This run uses the IHP SG13G2 PDK with a modified .lib file. The gates' delay, capacitance and power values were changed, so the results differ from those of the original IHP SG13G2. The other PDK files (.lef, .gds, wire RC) are unchanged.

### src/rtl/arbitro_vc.sv
// Weighted two-VC arbiter: pops one word per cycle from VC0/VC1 and steers it to D0/D1
// by its destination bit, honouring destination almost_full and the control FSM's active gate.
module arbitro_vc #(
  parameter int BW         = 6,
  parameter int VC0_WEIGHT = 4,
  parameter int WW         = 3,
  parameter int CW         = 8
) (
  input  logic          clk,
  input  logic          reset,
  input  logic          active,
  input  logic          vc0_empty,
  input  logic          vc1_empty,
  input  logic [BW-1:0] vc0_data,
  input  logic [BW-1:0] vc1_data,
  input  logic          d0_almost_full,
  input  logic          d1_almost_full,
  output logic          pop_vc0,
  output logic          pop_vc1,
  output logic          push_d0,
  output logic          push_d1,
  output logic [BW-1:0] data_out,
  output logic [1:0]    arb_state,
  output logic [CW-1:0] cnt_d0,
  output logic [CW-1:0] cnt_d1
);

  typedef enum logic [1:0] {
    IDLE = 2'b00,
    SRV0 = 2'b01,
    SRV1 = 2'b10
  } arb_state_t;

  localparam logic [WW-1:0] WEIGHT_MAX = WW'(VC0_WEIGHT);

  arb_state_t    state_q, state_d;
  logic [WW-1:0] wcnt_q, wcnt_d;
  logic          push_d0_q, push_d0_d;
  logic          push_d1_q, push_d1_d;
  logic [BW-1:0] data_q, data_d;
  logic [CW-1:0] cnt_d0_q, cnt_d0_d;
  logic [CW-1:0] cnt_d1_q, cnt_d1_d;

  logic vc0_af, vc1_af;
  logic elig0, elig1;
  logic gnt0, gnt1;

  // Each VC only looks at the destination its own head word targets, so a
  // blocked head on one VC never stalls the other.
  always_comb begin
    vc0_af = vc0_data[BW-1] ? d1_almost_full : d0_almost_full;
    vc1_af = vc1_data[BW-1] ? d1_almost_full : d0_almost_full;
    elig0  = active & ~vc0_empty & ~vc0_af;
    elig1  = active & ~vc1_empty & ~vc1_af;
    gnt1   = elig1 & (~elig0 | (wcnt_q == WEIGHT_MAX));
    gnt0   = elig0 & ~gnt1;
  end

  assign pop_vc0 = gnt0 & ~reset;
  assign pop_vc1 = gnt1 & ~reset;

  // NOTE: every variable gets a default before any branch so no latch is inferred.
  always_comb begin
    state_d   = IDLE;
    wcnt_d    = wcnt_q;
    push_d0_d = 1'b0;
    push_d1_d = 1'b0;
    data_d    = data_q;
    cnt_d0_d  = cnt_d0_q + CW'(push_d0_q);
    cnt_d1_d  = cnt_d1_q + CW'(push_d1_q);
    if (gnt0) begin
      state_d   = SRV0;
      data_d    = vc0_data;
      push_d0_d = ~vc0_data[BW-1];
      push_d1_d = vc0_data[BW-1];
      if (wcnt_q != WEIGHT_MAX) wcnt_d = wcnt_q + 1'b1;
    end else if (gnt1) begin
      state_d   = SRV1;
      data_d    = vc1_data;
      push_d0_d = ~vc1_data[BW-1];
      push_d1_d = vc1_data[BW-1];
      wcnt_d    = '0;
    end
  end

  // NOTE: sequential state uses non-blocking assignments so all flops update together.
  always_ff @(posedge clk or posedge reset) begin
    if (reset) begin
      state_q   <= IDLE;
      wcnt_q    <= '0;
      push_d0_q <= 1'b0;
      push_d1_q <= 1'b0;
      data_q    <= '0;
      cnt_d0_q  <= '0;
      cnt_d1_q  <= '0;
    end else begin
      state_q   <= state_d;
      wcnt_q    <= wcnt_d;
      push_d0_q <= push_d0_d;
      push_d1_q <= push_d1_d;
      data_q    <= data_d;
      cnt_d0_q  <= cnt_d0_d;
      cnt_d1_q  <= cnt_d1_d;
    end
  end

  assign push_d0   = push_d0_q;
  assign push_d1   = push_d1_q;
  assign data_out  = data_q;
  assign arb_state = state_q;
  assign cnt_d0    = cnt_d0_q;
  assign cnt_d1    = cnt_d1_q;

endmodule

### config.mk
export PLATFORM = ihp-sg13g2
export DESIGN_NAME = arbitro_vc
export DESIGN_NICKNAME = d
export VERILOG_FILES = /design/src/rtl/arbitro_vc.sv
export SDC_FILE = /design/constraint.sdc
export NUM_CORES = 1
export LEC_CHECK = 0
export BUFFER_PORTS_ARGS = -buffer_cell sg13g2_buf_2
export CORE_MARGIN = 22
export CORE_UTILIZATION = 50
export CTS_CLUSTER_DIAMETER = 80
export CTS_CLUSTER_SIZE = 8
export DETAILED_ROUTE_END_ITERATION = 8
export GPL_TIMING_DRIVEN = 0
export HOLD_SLACK_MARGIN = 0.02
export LIB_FILES = /design/modified/sg13g2_stdcell_typ_1p20V_25C.lib
export PLACE_DENSITY = 0.82
export SLEW_MARGIN = 10
export SYNTH_ARGS = -nofsm -noshare
export SYNTH_HDL_FRONTEND = slang
export SYNTH_SLANG_ARGS = --single-unit
### constraint.sdc
create_clock -name clk -period 1.6 [get_ports clk]
set_input_delay 0 -clock clk [delete_from_list [all_inputs] [get_ports clk]]
set_output_delay 0 -clock clk [all_outputs]
set_load 0.005 [all_outputs]
### ihp-sg13g2_excerpts/config.mk
# From ihp-sg13g2/config.mk (excerpt)
# A value set with ?= is a default, which the design's own settings replace.
export DONT_USE_CELLS += \
sg13g2_lgcp_1 \
sg13g2_sighold \
sg13g2_slgcp_1 \
sg13g2_dfrbp_2
export CORE_MARGIN ?= 17.5
export PLACE_DENSITY ?= 0.65
export MIN_ROUTING_LAYER    ?= Metal2
export MAX_ROUTING_LAYER    ?= Metal5
### ihp-sg13g2_excerpts/tech.lef
# From ihp-sg13g2/lef/sg13g2_tech.lef (excerpt)
LAYER Metal2
  TYPE ROUTING ;
  DIRECTION VERTICAL ;
  PITCH 0.48 ;
  WIDTH 0.20 ;
END Metal2
LAYER Metal3
  TYPE ROUTING ;
  DIRECTION HORIZONTAL ;
  PITCH 0.42 ;
  WIDTH 0.20 ;
END Metal3
LAYER Metal4
  TYPE ROUTING ;
  DIRECTION VERTICAL ;
  PITCH 0.48 ;
  WIDTH 0.20 ;
END Metal4
LAYER Metal5
  TYPE ROUTING ;
  DIRECTION HORIZONTAL ;
  PITCH 0.42 ;
  WIDTH 0.20 ;
END Metal5
# From ihp-sg13g2/lef/sg13g2_stdcell.lef (excerpt)
SITE CoreSite
  CLASS CORE ;
  SIZE 0.48 BY 3.78 ;
END CoreSite
### ihp-sg13g2_excerpts/setRC.tcl
# From ihp-sg13g2/setRC.tcl (excerpt)
# Resistance in kohm and capacitance in pF, per um of wire. Final timing uses extracted values instead.
set_layer_rc -layer Metal2 -resistance 2.53519E-03 -capacitance 1.69121E-04
set_layer_rc -layer Metal3 -resistance 1.54329E-03 -capacitance 1.82832E-04
set_layer_rc -layer Metal4 -resistance 6.31424E-04 -capacitance 1.66454E-04
set_layer_rc -layer Metal5 -resistance 6.84051E-04 -capacitance 8.57431E-05
set_wire_rc -signal -resistance 2.07259E-03 -capacitance 1.73072E-04
set_wire_rc -clock -resistance 2.48603E-03 -capacitance 1.44812E-04
### ihp-sg13g2_excerpts/modified/cells.lib
/* modified .lib: these are not the original PDK's values */
/* An excerpt, not the whole library; the values are the modified ones that the flow read. Cells:
   for some kinds of gate, the type with the most total area after synthesis (run 1). It also covers
   part of the worst setup path after synthesis (run 1). Some of that path's arcs have their delay
   table, with only the index points near the path's slews and loads. Where several tables fit an
   arc's edges, the slowest sets its delay; tables that set no delay on this path are left out.
   Further tables are examples, with their first few index points only. Everything else is left out.
   */
/* /design/modified/sg13g2_stdcell_typ_1p20V_25C.lib (modified) */
library (sg13g2_stdcell_typ_1p20V_25C) {
  delay_model : table_lookup;
  capacitive_load_unit (1,pf);
  leakage_power_unit : "1pW";
  time_unit : "1ns";
  voltage_unit : "1V";
  input_threshold_pct_fall : 50;
  input_threshold_pct_rise : 50;
  nom_voltage : 1.2;
  output_threshold_pct_fall : 50;
  output_threshold_pct_rise : 50;
  slew_lower_threshold_pct_fall : 20;
  slew_lower_threshold_pct_rise : 20;
  slew_upper_threshold_pct_fall : 80;
  slew_upper_threshold_pct_rise : 80;
  power_lut_template (POWER_7x7ds1) {
    variable_1 : input_transition_time;
    variable_2 : total_output_net_capacitance;
  }
  lu_table_template (TIMING_DELAY_7x7ds1) {
    variable_1 : input_net_transition;
    variable_2 : total_output_net_capacitance;
  }
  power_lut_template (passive_POWER_7x1ds1) {
    variable_1 : input_transition_time;
  }
  cell (sg13g2_a21o_2) {
    area : 14.5152;
    pin (X) {
      direction : "output";
      function : "((A1*A2)+B1)";
      timing () {
        related_pin : "A2";
        timing_sense : positive_unate;
        timing_type : combinational;
        when : "!B1";
        cell_rise (TIMING_DELAY_7x7ds1) {
          index_1 ("0.0186, 0.0966, 0.174");
          index_2 ("0.001, 0.0468");
          values ( \
            "0.145921, 0.271214", \
            "0.201133, 0.327396", \
            "0.24255, 0.371082" \
          );
        }
      }
    }
    pin (A1) {
      direction : "input";
      capacitance : 0.00339151;
    }
    pin (A2) {
      direction : "input";
      capacitance : 0.00338408;
    }
    pin (B1) {
      direction : "input";
      capacitance : 0.00321578;
    }
  }
  cell (sg13g2_a221oi_1) {
    area : 14.5152;
    cell_leakage_power : 148.385;
    pin (Y) {
      direction : "output";
      function : "!((A1*A2)+(B1*B2)+C1)";
      timing () {
        related_pin : "A2";
        timing_sense : negative_unate;
        timing_type : combinational;
        when : "(A1 * B1 * !B2 * !C1)";
        cell_rise (TIMING_DELAY_7x7ds1) {
          index_1 ("0.0186, 0.0966");
          index_2 ("0.001, 0.0234, 0.039");
          values ( \
            "0.192166, 0.515612, 0.737925", \
            "0.241199, 0.566681, 0.789329" \
          );
        }
      }
    }
    pin (A1) {
      direction : "input";
      capacitance : 0.00347086;
    }
    pin (A2) {
      direction : "input";
      capacitance : 0.00351289;
    }
    pin (B1) {
      direction : "input";
      capacitance : 0.0034217;
    }
    pin (B2) {
      direction : "input";
      capacitance : 0.00353409;
    }
    pin (C1) {
      direction : "input";
      capacitance : 0.0033414;
    }
  }
  cell (sg13g2_and4_1) {
    area : 14.5152;
    cell_leakage_power : 168.619;
    pin (X) {
      direction : "output";
      function : "(A*B*C*D)";
      timing () {
        related_pin : "A";
        timing_sense : positive_unate;
        timing_type : combinational;
        cell_rise (TIMING_DELAY_7x7ds1) {
          index_1 ("0.0186, 0.0966, 0.174");
          index_2 ("0.001, 0.0234");
          values ( \
            "0.145642, 0.251712", \
            "0.184141, 0.291089", \
            "0.215584, 0.323706" \
          );
        }
      }
    }
    pin (A) {
      direction : "input";
      capacitance : 0.0031281;
    }
    pin (B) {
      direction : "input";
      capacitance : 0.00329444;
    }
    pin (C) {
      direction : "input";
      capacitance : 0.00328837;
    }
    pin (D) {
      direction : "input";
      capacitance : 0.00329888;
    }
  }
  cell (sg13g2_buf_1) {
    area : 7.2576;
    cell_leakage_power : 121.349;
    pin (X) {
      direction : "output";
      function : "A";
      timing () {
        related_pin : "A";
        timing_sense : positive_unate;
        timing_type : combinational;
        cell_rise (TIMING_DELAY_7x7ds1) {
          index_1 ("0.0186, 0.0966");
          index_2 ("0.001, 0.0234, 0.039");
          values ( \
            "0.0452278, 0.104937, 0.144591", \
            "0.0755066, 0.135797, 0.175516" \
          );
        }
      }
    }
    pin (A) {
      direction : "input";
      capacitance : 0.00278397;
    }
  }
  cell (sg13g2_dfrbpq_1) {
    area : 48.9888;
    cell_leakage_power : 918.929;
    pin (Q) {
      direction : "output";
      function : "IQ";
      timing () {
        related_pin : "CLK";
        timing_sense : non_unate;
        timing_type : rising_edge;
        cell_rise (TIMING_DELAY_7x7ds1) {
          index_1 ("0.0186, 0.0966");
          index_2 ("0.001, 0.0234, 0.039");
          values ( \
            "0.215711, 0.305747, 0.365523", \
            "0.267559, 0.358389, 0.418325" \
          );
        }
      }
    }
    pin (CLK) {
      direction : "input";
      capacitance : 0.00290816;
      internal_power () {
        rise_power (passive_POWER_7x1ds1) {
          index_1 ("0.0186, 0.0966, 0.174");
          values ( \
            "0.0119305, 0.0115133, 0.0115419" \
          );
        }
      }
    }
    pin (D) {
      direction : "input";
      capacitance : 0.0014906;
    }
    pin (RESET_B) {
      direction : "input";
      capacitance : 0.00534099;
    }
    ff (IQ,IQN) {
      clear : "RESET_B'";
      clocked_on : "CLK";
      next_state : "D";
    }
  }
  cell (sg13g2_inv_1) {
    area : 5.4432;
    cell_leakage_power : 96.3949;
    pin (Y) {
      direction : "output";
      function : "!(A)";
      timing () {
        related_pin : "A";
        timing_sense : negative_unate;
        timing_type : combinational;
        cell_fall (TIMING_DELAY_7x7ds1) {
          index_1 ("0.0966, 0.174");
          index_2 ("0.001, 0.0234");
          values ( \
            "0.0642884, 0.190917", \
            "0.081659, 0.24607" \
          );
        }
      }
    }
    pin (A) {
      direction : "input";
      capacitance : 0.00352696;
    }
  }
  cell (sg13g2_inv_4) {
    area : 10.8864;
    pin (Y) {
      direction : "output";
      function : "!(A)";
      timing () {
        related_pin : "A";
        timing_sense : negative_unate;
        timing_type : combinational;
        cell_fall (TIMING_DELAY_7x7ds1) {
          index_1 ("0.0966, 0.174, 0.3294");
          index_2 ("0.001, 0.0936");
          values ( \
            "0.0518081, 0.190637", \
            "0.0646929, 0.245636", \
            "0.0807648, 0.327977" \
          );
        }
      }
    }
    pin (A) {
      direction : "input";
      capacitance : 0.013802;
    }
  }
  cell (sg13g2_mux2_1) {
    area : 18.144;
    cell_leakage_power : 298.07;
    pin (X) {
      direction : "output";
      function : "(!S*A0)+(S*A1)";
      timing () {
        related_pin : "A0";
        timing_sense : positive_unate;
        timing_type : combinational;
        cell_rise (TIMING_DELAY_7x7ds1) {
          index_1 ("0.0186, 0.0966, 0.174");
          index_2 ("0.001, 0.0234, 0.039");
          values ( \
            "0.132196, 0.250364, 0.32464", \
            "0.191621, 0.310345, 0.384783", \
            "0.232058, 0.352277, 0.426955" \
          );
        }
      }
      internal_power () {
        related_pin : "S";
        rise_power (POWER_7x7ds1) {
          index_1 ("0.0186, 0.0966");
          index_2 ("0.001, 0.0234");
          values ( \
            "0.00662604, 0.00690388", \
            "0.00655936, 0.00682311" \
          );
        }
      }
    }
    pin (A0) {
      direction : "input";
      capacitance : 0.00314202;
    }
    pin (A1) {
      direction : "input";
      capacitance : 0.00325961;
    }
    pin (S) {
      direction : "input";
      capacitance : 0.00570685;
    }
  }
  cell (sg13g2_nand2_1) {
    area : 7.2576;
    cell_leakage_power : 151.929;
    pin (Y) {
      direction : "output";
      function : "!(A*B)";
    }
    pin (A) {
      direction : "input";
      capacitance : 0.00415574;
    }
    pin (B) {
      direction : "input";
      capacitance : 0.00428849;
    }
  }
  cell (sg13g2_nand2b_1) {
    area : 9.072;
    pin (Y) {
      direction : "output";
      function : "!(!A_N*B)";
      timing () {
        related_pin : "B";
        timing_sense : negative_unate;
        timing_type : combinational;
        cell_rise (TIMING_DELAY_7x7ds1) {
          index_1 ("0.0966, 0.174, 0.3294");
          index_2 ("0.001, 0.0234");
          values ( \
            "0.0512924, 0.131151", \
            "0.0648497, 0.165109", \
            "0.0829637, 0.218342" \
          );
        }
      }
    }
    pin (A_N) {
      direction : "input";
      capacitance : 0.00322874;
    }
    pin (B) {
      direction : "input";
      capacitance : 0.00435653;
    }
  }
  cell (sg13g2_nor3_1) {
    area : 9.072;
    cell_leakage_power : 101.74;
    pin (Y) {
      direction : "output";
      function : "!(A+B+C)";
      timing () {
        related_pin : "A";
        timing_sense : negative_unate;
        timing_type : combinational;
        cell_rise (TIMING_DELAY_7x7ds1) {
          index_1 ("0.0186, 0.0966, 0.174");
          index_2 ("0.001, 0.0234, 0.039");
          values ( \
            "0.112079, 0.402379, 0.601727", \
            "0.149416, 0.442357, 0.64233", \
            "0.172092, 0.474037, 0.674323" \
          );
        }
      }
    }
    pin (A) {
      direction : "input";
      capacitance : 0.00334219;
    }
    pin (B) {
      direction : "input";
      capacitance : 0.00335471;
    }
    pin (C) {
      direction : "input";
      capacitance : 0.00321762;
    }
  }
  cell (sg13g2_o21ai_1) {
    area : 9.072;
    cell_leakage_power : 126.64;
    pin (Y) {
      direction : "output";
      function : "!((A1+A2)*B1)";
      timing () {
        related_pin : "A1";
        timing_sense : negative_unate;
        timing_type : combinational;
        cell_rise (TIMING_DELAY_7x7ds1) {
          index_1 ("0.0186, 0.0966");
          index_2 ("0.001, 0.0234, 0.039");
          values ( \
            "0.111625, 0.373457, 0.552743", \
            "0.159232, 0.427573, 0.607332" \
          );
        }
      }
    }
    pin (A1) {
      direction : "input";
      capacitance : 0.00431558;
    }
    pin (A2) {
      direction : "input";
      capacitance : 0.00427597;
    }
    pin (B1) {
      direction : "input";
      capacitance : 0.00410833;
    }
  }
  cell (sg13g2_or4_1) {
    area : 14.5152;
    cell_leakage_power : 202.298;
    pin (X) {
      direction : "output";
      function : "(A+B+C+D)";
      timing () {
        related_pin : "A";
        timing_sense : positive_unate;
        timing_type : combinational;
        cell_rise (TIMING_DELAY_7x7ds1) {
          index_1 ("0.0186, 0.0966");
          index_2 ("0.001, 0.0234");
          values ( \
            "0.082411, 0.167373", \
            "0.134969, 0.219744" \
          );
        }
      }
    }
    pin (A) {
      direction : "input";
      capacitance : 0.0031313;
    }
    pin (B) {
      direction : "input";
      capacitance : 0.00302155;
    }
    pin (C) {
      direction : "input";
      capacitance : 0.00298191;
    }
    pin (D) {
      direction : "input";
      capacitance : 0.00288257;
    }
  }
  cell (sg13g2_xnor2_1) {
    area : 14.5152;
    cell_leakage_power : 362.267;
    pin (Y) {
      direction : "output";
      function : "!(A^B)";
      timing () {
        related_pin : "A";
        timing_sense : non_unate;
        timing_type : combinational;
        cell_rise (TIMING_DELAY_7x7ds1) {
          index_1 ("0.0186, 0.0966");
          index_2 ("0.001, 0.0234");
          values ( \
            "0.055484, 0.190143", \
            "0.0835766, 0.222955" \
          );
        }
      }
      internal_power () {
        related_pin : "B";
        rise_power (POWER_7x7ds1) {
          index_1 ("0.0186, 0.0966, 0.174");
          index_2 ("0.001, 0.0234");
          values ( \
            "0.0058069, 0.00578277", \
            "0.00556075, 0.00567584", \
            "0.00556483, 0.00568601" \
          );
        }
      }
    }
    pin (A) {
      direction : "input";
      capacitance : 0.00601532;
    }
    pin (B) {
      direction : "input";
      capacitance : 0.00544449;
    }
  }
}
The following results are with the modified .lib, not the original.
; The excerpt's cells in the synthesized netlist (run 1)
[synth_cell_usage]
columns = cell_type, n, area_um2
row1 = dfrbpq_1, 29, 1420.7
row2 = xnor2_1, 9, 130.6
row3 = mux2_1, 5, 90.7
row4 = a221oi_1, 6, 87.1
row5 = nor3_1, 8, 72.6
row6 = inv_1, 13, 70.8
row7 = nand2_1, 8, 58.1
row8 = nand2b_1, 5, 45.4
row9 = and4_1, 2, 29.0
row10 = o21ai_1, 3, 27.2
row11 = a21o_2, 1, 14.5
row12 = buf_1, 2, 14.5
row13 = or4_1, 1, 14.5
row14 = inv_4, 1, 10.9
row15 = types not in the excerpt (9), 25, 275.8
row16 = total, 118, 2362.3

; Worst setup path after synthesis (run 1), arc by arc
; OpenSTA, ideal clock, no wires.
[synth_path_start]
path_type = register -> register
launch_clock_arrival_ns = 0.0000
[synth_path_arcs]
columns = cell_type, pins, edges, in_slew_ns, load_cap_pF, arc_delay_ns
row1 = dfrbpq_1, CLK to Q, rise to rise, 0.0000, 0.0230, 0.2916
row2 = inv_1, A to Y, rise to fall, 0.1402, 0.0108, 0.1387
row3 = nand2b_1, B to Y, fall to rise, 0.0993, 0.0079, 0.0765
row4 = a21o_2, A2 to X, rise to rise, 0.0596, 0.0313, 0.2580
row5 = inv_4, A to Y, rise to fall, 0.1303, 0.0188, 0.0876
row6 = a221oi_1, A2 to Y, fall to rise, 0.0622, 0.0015, 0.2265
[synth_capture]
arrival_time_ns = 1.0789
t_required_ns = 1.3843
slack_ns = 0.3054

The following results are with the modified .lib, not the original.
==> results of run 1 <==
-- synthesized netlist by cell type (2+ instances only) --
cell      count  area [um^2]
a221oi_1      6        87.09
and2_1        3        27.22
and3_1        2        25.40
and4_1        2        29.03
buf_1         2        14.52
dfrbpq_1     29         1421
inv_1        13        70.76
mux2_1        5        90.72
nand2_1       8        58.06
nand2b_1      5        45.36
nand3_1       6        54.43
nor2_1        3        21.77
nor3_1        8        72.58
o21ai_1       3        27.22
xnor2_1       9        130.6
xor2_1        7        101.6
-- flip-flops by register name, indices dropped and copies added (netlist names) --
name / flops
push_d0: 1
arb_state: 2
data_out: 6
wcnt_q: 3
cnt_d1: 8
push_d1: 1
cnt_d0: 8
-- area by class of cell --
type	count	area, um^2
Sequential cell	29	1426
Timing Repair Buffer	53	477.2
Clock buffer	12	108.9
Inverter	14	83.46
Fill cell	232	1715
Multi-Input combinational cell	73	845.5
Buffer	2	14.52
-- stage by stage --
step                hold WS, ps  std cells
global placement          172.8        164
finish                    54.03        183
detailed placement        174.5        170
floorplan                 39.73        118
global route              49.66        183
CTS                       29.33        182
-- path summary, 6_finish.rpt --
| kind | start | end | slack (ps) | cells after the start |
|---|---|---|---|---|
| setup / recovery | wcnt_q[1] | data_out[3] | 130 | 5 |
| hold / removal | vc1_data[2] | data_out[2] | 50 | 3 |
| setup reg to reg | wcnt_q[1] | data_out[3] | 130 | 5 |
| hold reg to reg | cnt_d1[7] | cnt_d1[7] | 380 | 1 |
| max in group asynchronous | reset | wcnt_q[1] | 950 | 5 |
| min in group asynchronous | reset | data_out[3] | 200 | 3 |
-- metal layers --
metal / share of wire / vias to the layer above / track usage / wire (um)
Metal1: - / 549 / - / -
Metal4: 0 / 0 / 0 / 0
Metal3: 0.51 / 2 / 0.08879 / 2250
Metal2: 0.49 / 456 / 0.1238 / 2204
Metal5: 0 / - / 0 / 0
-- timing repair --
action                                  4_1_cts  5_1_grt
endpoints found under the setup margin        0        5
resized for setup                             0        4
setup buffers                                 0        0
hold buffers                                  0        1
endpoints found under the hold margin         0        1
-- kinds of logic (layout without fill, tap and decap cells) --
family | after synthesis | count (layout) | share of synthesized area
AND/OR/NAND/NOR | 41 | 41 | 0.1613
flip-flops | 29 | 29 | 0.6014
XOR/XNOR | 16 | 16 | 0.09831
buffers and inverters | 16 | 81 | 0.04071
AO/OA/AOI/OAI | 11 | 11 | 0.05991
multiplexers | 5 | 5 | 0.03840
-- layout by cell type (no fill, tap or decap) --
cell type,n
buf_2,58
dfrbpq_1,26
inv_1,12
xnor2_1,9
buf_1,8
nand2_1,8
nor3_1,8
xor2_1,7
nand3_1,6
a221oi_1,6
nand2b_1,5
mux2_1,5
o21ai_1,3
and2_1,3
nor2_1,3
dfrbpq_2,3
and4_1,2
and3_1,2
nor2_2,1
inv_2,1
or2_1,1
nand3b_1,1
a21o_2,1
inv_4,1
or4_1,1
a21o_1,1
dlygate4sd3_1,1
-- worst max-delay path, cell delays in order (launching register included) --
cell and delay (ps):
dfrbpq_2 290, nand2b_1 150, or4_1 300, and2_1 120
buf_1 130, a221oi_1 260
-- power by group through the flow --
| stage | Combinational [W] | Clock [W] | Sequential, W |
|---|---|---|---|
| 2_1_floorplan | 0.000125 | 0 | 0.00139 |
| 3_3_place_gp | 0.000273 | 0 | 0.00140 |
| 3_5_place_dp | 0.000287 | 0 | 0.00141 |
| 4_1_cts | 0.000289 | 0.000325 | 0.00140 |
| 5_1_grt | 0.000313 | 0.000355 | 0.00142 |
| 6_report | 0.000285 | 0.000317 | 0.00140 |
==> impl_metrics.tcl, run 1 <==
set metrics [dict create \
    status "completed" \
    layout.nets 201 \
    place_congestion 0.5704 \
    tns_ps 0 \
    first_pass_iters 4 \
    synthCells 118 \
    syn-num-nets 137 \
    clockBufferDepth 2 \
    rsz0062_at_grt "no" \
    crit_path_start_kind "flop" \
    die-area_mm2 0.01271 \
    critPathKind "reg2reg" \
    clkPwrFrac 0.159 \
    required_ps 1580 \
    comb_power_share 0.142 \
    grt_max_degree 9 \
    drt_wl_total_um 4455 \
    clk_pin_slew_ps 40 \
    die_height_um 112.7 \
    ant_nets 0 \
    p_int_w 0.001607 \
    yosys_warnings 1 \
    ys_ff_latch 29 \
    drv_fanout 0 \
    rows 18 \
    cp-end-kind "flop" \
    route.detailed.drc 0 \
    taps 0 \
    syn_area_mm2 0.002362 \
    ys.flop_type "dfrbpq_1" \
    worstMarginPinSlew_ps 351.9 \
    wl_per_cell_um 24.34 \
    synth_area_per_cell_um2 20.02 \
    dp_hpwl_um 3579 \
    skew_ps 2.727 \
    overflow 0 \
    power_frac_seq 0.699 \
    clock-sinks 29 \
    finish.utilization 0.6329 \
    final_max_slew_viol_count 0 \
    slew_headroom 0.8597 \
    num_io_pins 47 \
    clockRootBuffer "buf_2" \
    drt_iter0_drc 45 \
    peakVddDrop_mv 4.646 \
    setup_slack_ps 134.8 \
    core_area_mm2 0.004670 \
    portBuffers 46 \
    hold_class "in2reg" \
    pre_cts_slack_ps 103.7 \
    fin_crit_sh 0.9157 \
    switchingPower_w 0.0003944 \
    power_w 0.002002 \
    swShare 0.1970 \
    antenna_found_initial 0 \
    tritoncts.num_buffers 9 \
    h-tree-depth 3 \
    vias_per_cell 5.503 \
    die_w_um 112.7 \
    crit_fanout 7 \
    vias 1007 \
    seq_area_frac_synth 0.6014 \
    clk_latency_ps 210 \
    hold_viol 0 \
    stdcell_area_mm2 0.002956 \
    finalSetupViolCount 0 \
    grt_pass1_vias 1079 \
    crit_arrival_ps 1450 \
    syn_to_final_growth_pct 25.12 \
    place_area_mm2 0.002823 \
    max_freq_mhz 682.5 \
    cap_violations 0 \
    p_per_area_mw_per_mm2 677.2 \
    grtUsageTotal 0.05206 \
    p_leak_nw 186.8 \
    fin_crit_ps 1465 \
    start_util 0.5058 \
    drive_gt1_frac 0.3552 \
    ys_types 23 \
    grt_pass1_wl_um 6962 \
    cts_tree "built" \
    num_antenna_cells 0 \
]
(Power assumes the default switching activity.)
==> run 2, diff against run 1 <==
Settings changed: CORE_UTILIZATION 50 to 23, PLACE_DENSITY 0.82 to 0.44.
The following results are with the modified .lib, not the original.
==> impl_metrics.tcl, run 2 (synthesis gave the netlist of run 1 again) <==
set metrics [dict create \
    drive_gt1_frac 0.3516 \
    clock-sinks 29 \
    final_common_cell "buf_2" \
    drt_wl_total_um 5115 \
    status "completed" \
    skew_ps 4.646 \
    route.detailed.drc 0 \
    tns_ps 0 \
    wl_per_cell_um 28.10 \
    cap_violations 0 \
    hold_viol 0 \
    die_height_um 145.3 \
    drt_iter0_drc 37 \
    clk_pin_slew_ps 40 \
    fin_crit_sh 0.9261 \
    clockRootBuffer "buf_4" \
    critPathKind "reg2reg" \
    peakVddDrop_mv 2.313 \
    num_antenna_cells 0 \
    grt_max_degree 9 \
    final_cell_mix "49 x buf_2, 28 x dfrbpq_1, 12 x inv_1, 9 x xnor2_1, 9 x buf_4" \
    vias 975 \
    pre_cts_slack_ps 80.50 \
    p_leak_nw 657.0 \
    start_util 0.2385 \
    tritoncts.num_buffers 9 \
    grt_pass1_vias 1086 \
    grt_pass1_wl_um 7783 \
    crit_fanout 6 \
    placed_cells 170 \
    drv_fanout 0 \
    finish.utilization 0.3018 \
    vias_per_cell 5.357 \
    place_congestion 0.5192 \
    rows 26 \
    ant_nets 0 \
    final_max_slew_viol_count 0 \
    power_w 0.002130 \
    die_w_um 145.3 \
    layout.nets 200 \
    multiInputGateArea_um2 851.0 \
    clk_latency_ps 210 \
    finalSetupViolCount 0 \
    seqCellArea_mm2 0.001422 \
    cp-end-kind "flop" \
    grtUsageTotal 0.03589 \
    rsz0062_at_grt "no" \
    h-tree-depth 3 \
    die-area_mm2 0.02113 \
    antenna_found_initial 0 \
    portBuffers 46 \
    whs_path_depth 3 \
    worstMarginPinSlew_ps 386.8 \
    fill_cells 684 \
    p_per_area_mw_per_mm2 712.4 \
    fin_crit_ps 1482 \
    postCtsSetupRepairBufs 0 \
    cts_resized 0 \
    setup_slack_ps 118.2 \
    required_ps 1570 \
    stdcell_count 182 \
    reg2reg_depth 5 \
    first_pass_iters 3 \
    hold_class "in2reg" \
    cts_hold_buf 0 \
    taps 0 \
    core_area_mm2 0.009907 \
    clockBufferDepth 2 \
    crit_arrival_ps 1450 \
    max_freq_mhz 674.8 \
    overflow 0 \
    crit_path_start_kind "flop" \
    dp_hpwl_um 4080 \
    syn_to_final_growth_pct 26.57 \
    num_io_pins 47 \
    cts_tree "built" \
    slew_headroom 0.8458 \
]
-- run 2: cell types whose count changed in the layout (fill, tap and decap cells not counted), sizes merged --
cell,before,now
dlygate4sd3,1,0
-- run 2: where the power goes --
part	internal [W]	switching, W
Combinational	0.000163	0.000120
Sequential	0.00129	0.000111
Clock	0.000258	0.000188
-- run 2: final timing paths --
path	start	end	slack, ps
min in group asynchronous	reset	cnt_d0[5]	240
hold reg to reg	cnt_d0[7]	cnt_d0[7]	370
setup reg to reg	wcnt_q[0]	data_out[2]	120
setup / recovery	wcnt_q[0]	data_out[2]	120
max in group asynchronous	reset	cnt_d1[5]	830
hold / removal	vc0_data[5]	push_d1	40
-- run 2: metal layers --
metal   share of wire  track usage  routed length, um
Metal5              0            0                  0
Metal2           0.55      0.09267               2829
Metal3           0.44      0.05543               2273
Metal4         0.0022            0                 11
-- run 2: critical path: stages (launching register included) --
cell and delay (ps):
dfrbpq_1 370, inv_2 130, nand2b_1 80, a21o_2 280, inv_4 120, a221oi_1 280
-- run 2: cell type report --
cell class                 count  share of cell area
timing repair buffer          52              0.1541
clock buffer                  12             0.05279
sequential                    29              0.4757
multi-input combinational     73              0.2846
inverter                      14             0.02791
buffer                         2            0.004854
-- run 2: stage by stage --
step	area (um^2)	hold WS, ps
after CTS	2981	36.01
after floorplan	2362	39.73
final	2990	41.17
after detailed placement	2823	181.1
after global routing	2990	34.88
after global placement	2780	177.7
==> run 3, diff against run 2 <==
Settings changed: HOLD_SLACK_MARGIN 0.02 to 0.05.
The following results are with the modified .lib, not the original.
==> impl_metrics.tcl, run 3 (synthesis gave the netlist of run 1 again) <==
set metrics [dict create \
    grt_max_degree 9 \
    num_io_pins 47 \
    final_max_slew_viol_count 0 \
    crit_fanout 6 \
    finish.utilization 0.3101 \
    peakVddDrop_mv 2.316 \
    drt_iter0_drc 37 \
    rows 26 \
    p_per_area_mw_per_mm2 697.0 \
    postCtsSetupRepairBufs 0 \
    die-area_mm2 0.02113 \
    drt_wl_total_um 5146 \
    cp-end-kind "flop" \
    portBuffers 46 \
    rsz0062_at_grt "no" \
    cap_violations 0 \
    clockRootBuffer "buf_4" \
    seqCellArea_mm2 0.001422 \
    reg2reg_depth 5 \
    grt_pass1_wl_um 7876 \
    metal2Wirelength_um 2861 \
    skew_ps 4.863 \
    critPathKind "reg2reg" \
    grt_pass1_vias 1096 \
    h-tree-depth 3 \
    r2r-end "data_out[2]" \
    reg2reg_from "wcnt_q[0]" \
    route.detailed.drc 0 \
    crit_arrival_ps 1460 \
    slew_headroom 0.8444 \
    vias 999 \
    path_cells "inv_2 -> nand2b_1 -> a21o_2 -> inv_4 -> a221oi_1" \
    regToRegSetupSlack_ps 120 \
    max_stage_delay_ps 360 \
    fill_cells 676 \
    layout.nets 205 \
    required_ps 1570 \
    multiInputGateArea_um2 851.0 \
    worstMarginPinSlew_ps 390.3 \
    fin_crit_ps 1481 \
    grtUsageTotal 0.03622 \
    first_pass_iters 4 \
    clk_pin_slew_ps 40 \
    place_congestion 0.5192 \
    fin_crit_sh 0.9258 \
    start_util 0.2385 \
    syn_to_final_growth_pct 30.03 \
    final_common_cell "buf_2" \
    clk_latency_ps 210 \
    tritoncts.num_buffers 9 \
    wl_per_cell_um 27.52 \
    max_freq_mhz 675.1 \
    final_cell_mix "49 x buf_2, 28 x dfrbpq_1, 12 x inv_1, 9 x xnor2_1, 9 x buf_4" \
    clock-sinks 29 \
    clockBufferDepth 2 \
    hold_viol 0 \
    hold_start "vc0_data[3]" \
    die_w_um 145.3 \
    vias_per_cell 5.342 \
    cts_tree "built" \
    power_w 0.002141 \
    die_height_um 145.3 \
    core_area_mm2 0.009907 \
    finalSetupViolCount 0 \
    dp_hpwl_um 4080 \
    overflow 0 \
    whs_path_depth 3 \
    antenna_found_initial 0 \
    min_to "data_out[3]" \
    fin_hold_ws_ps 53.56 \
    num_antenna_cells 0 \
    drive_gt1_frac 0.3422 \
    ant_nets 0 \
    p_leak_nw 652.8 \
    status "completed" \
    taps 0 \
    tns_ps 0 \
    crit_path_start_kind "flop" \
    crit_slowest_cell "dfrbpq_1" \
    wl_metal3_um 2267 \
    metal4_length_um 18 \
    hold_class "in2reg" \
    drv_fanout 0 \
]
## run 3: cell count changes in the layout (fill, tap and decap cells not counted)
cell | previous run | this run
dlygate4sd3_1 | 0 | 5
## run 3: report_power, final
part	internal, W	total (W)	switching (W)
Combinational	0.000170	0.000291	0.000121
Clock	0.000258	0.000449	0.000191
Sequential	0.00129	0.00140	0.000111
Total	0.00172	0.00214	0.000423
## run 3: area by class of cell
class | instances | area share
plain buffers | 2 | 0.004725
clock buffers | 12 | 0.05139
inverters | 14 | 0.02717
multi-input cells | 73 | 0.2770
flip-flops and latches | 29 | 0.4631
repair buffers | 57 | 0.1766
## run 3: stage by stage
| step | cells | area (um^2) | setup slack (ps) |
|---|---|---|---|
| 3_3_place_gp | 164 | 2780 | -81.30 |
| 4_1_cts | 186 | 3046 | 58.70 |
| 5_1_grt | 187 | 3072 | 1.198 |
| 2_1_floorplan | 118 | 2362 | 305.4 |
| 3_5_place_dp | 170 | 2823 | 80.50 |
| 6_report | 187 | 3072 | 118.7 |
## run 3: timing repair
item | in CTS | in global routing
setup endpoints to repair | 0 | 3
gates resized for setup | 0 | 3
endpoints found under the hold margin | 3 | 1
hold buffers | 4 | 1
## run 3: worst max path at each step
stage / endpoint / startpoint / slack (ps) / cells after the start
finish: data_out[2] / wcnt_q[0] / 120 / 5
global route: data_out[2] / wcnt_q[2] / 1 / 5
CTS: data_out[2] / wcnt_q[0] / 60 / 5
detailed placement: data_out[2] / wcnt_q[0] / 80 / 5
global placement: cnt_d0[5] / reset / -80 / 2
floorplan: data_out[0] / wcnt_q[0] / 310 / 5
## run 3: worst max-delay path, delay by kind of cell, from the launching register on
family	cells	cell delay [ps]
buffers and inverters	2	240
AND/OR/NAND/NOR	1	80
AO/OA/AOI/OAI	2	560
flip-flops	1	360
## run 3: metal layers
metal   GRT usage  part of all wire
Metal5          0                 0
Metal4          0            0.0035
Metal3    0.05526              0.44
Metal2    0.09442              0.56
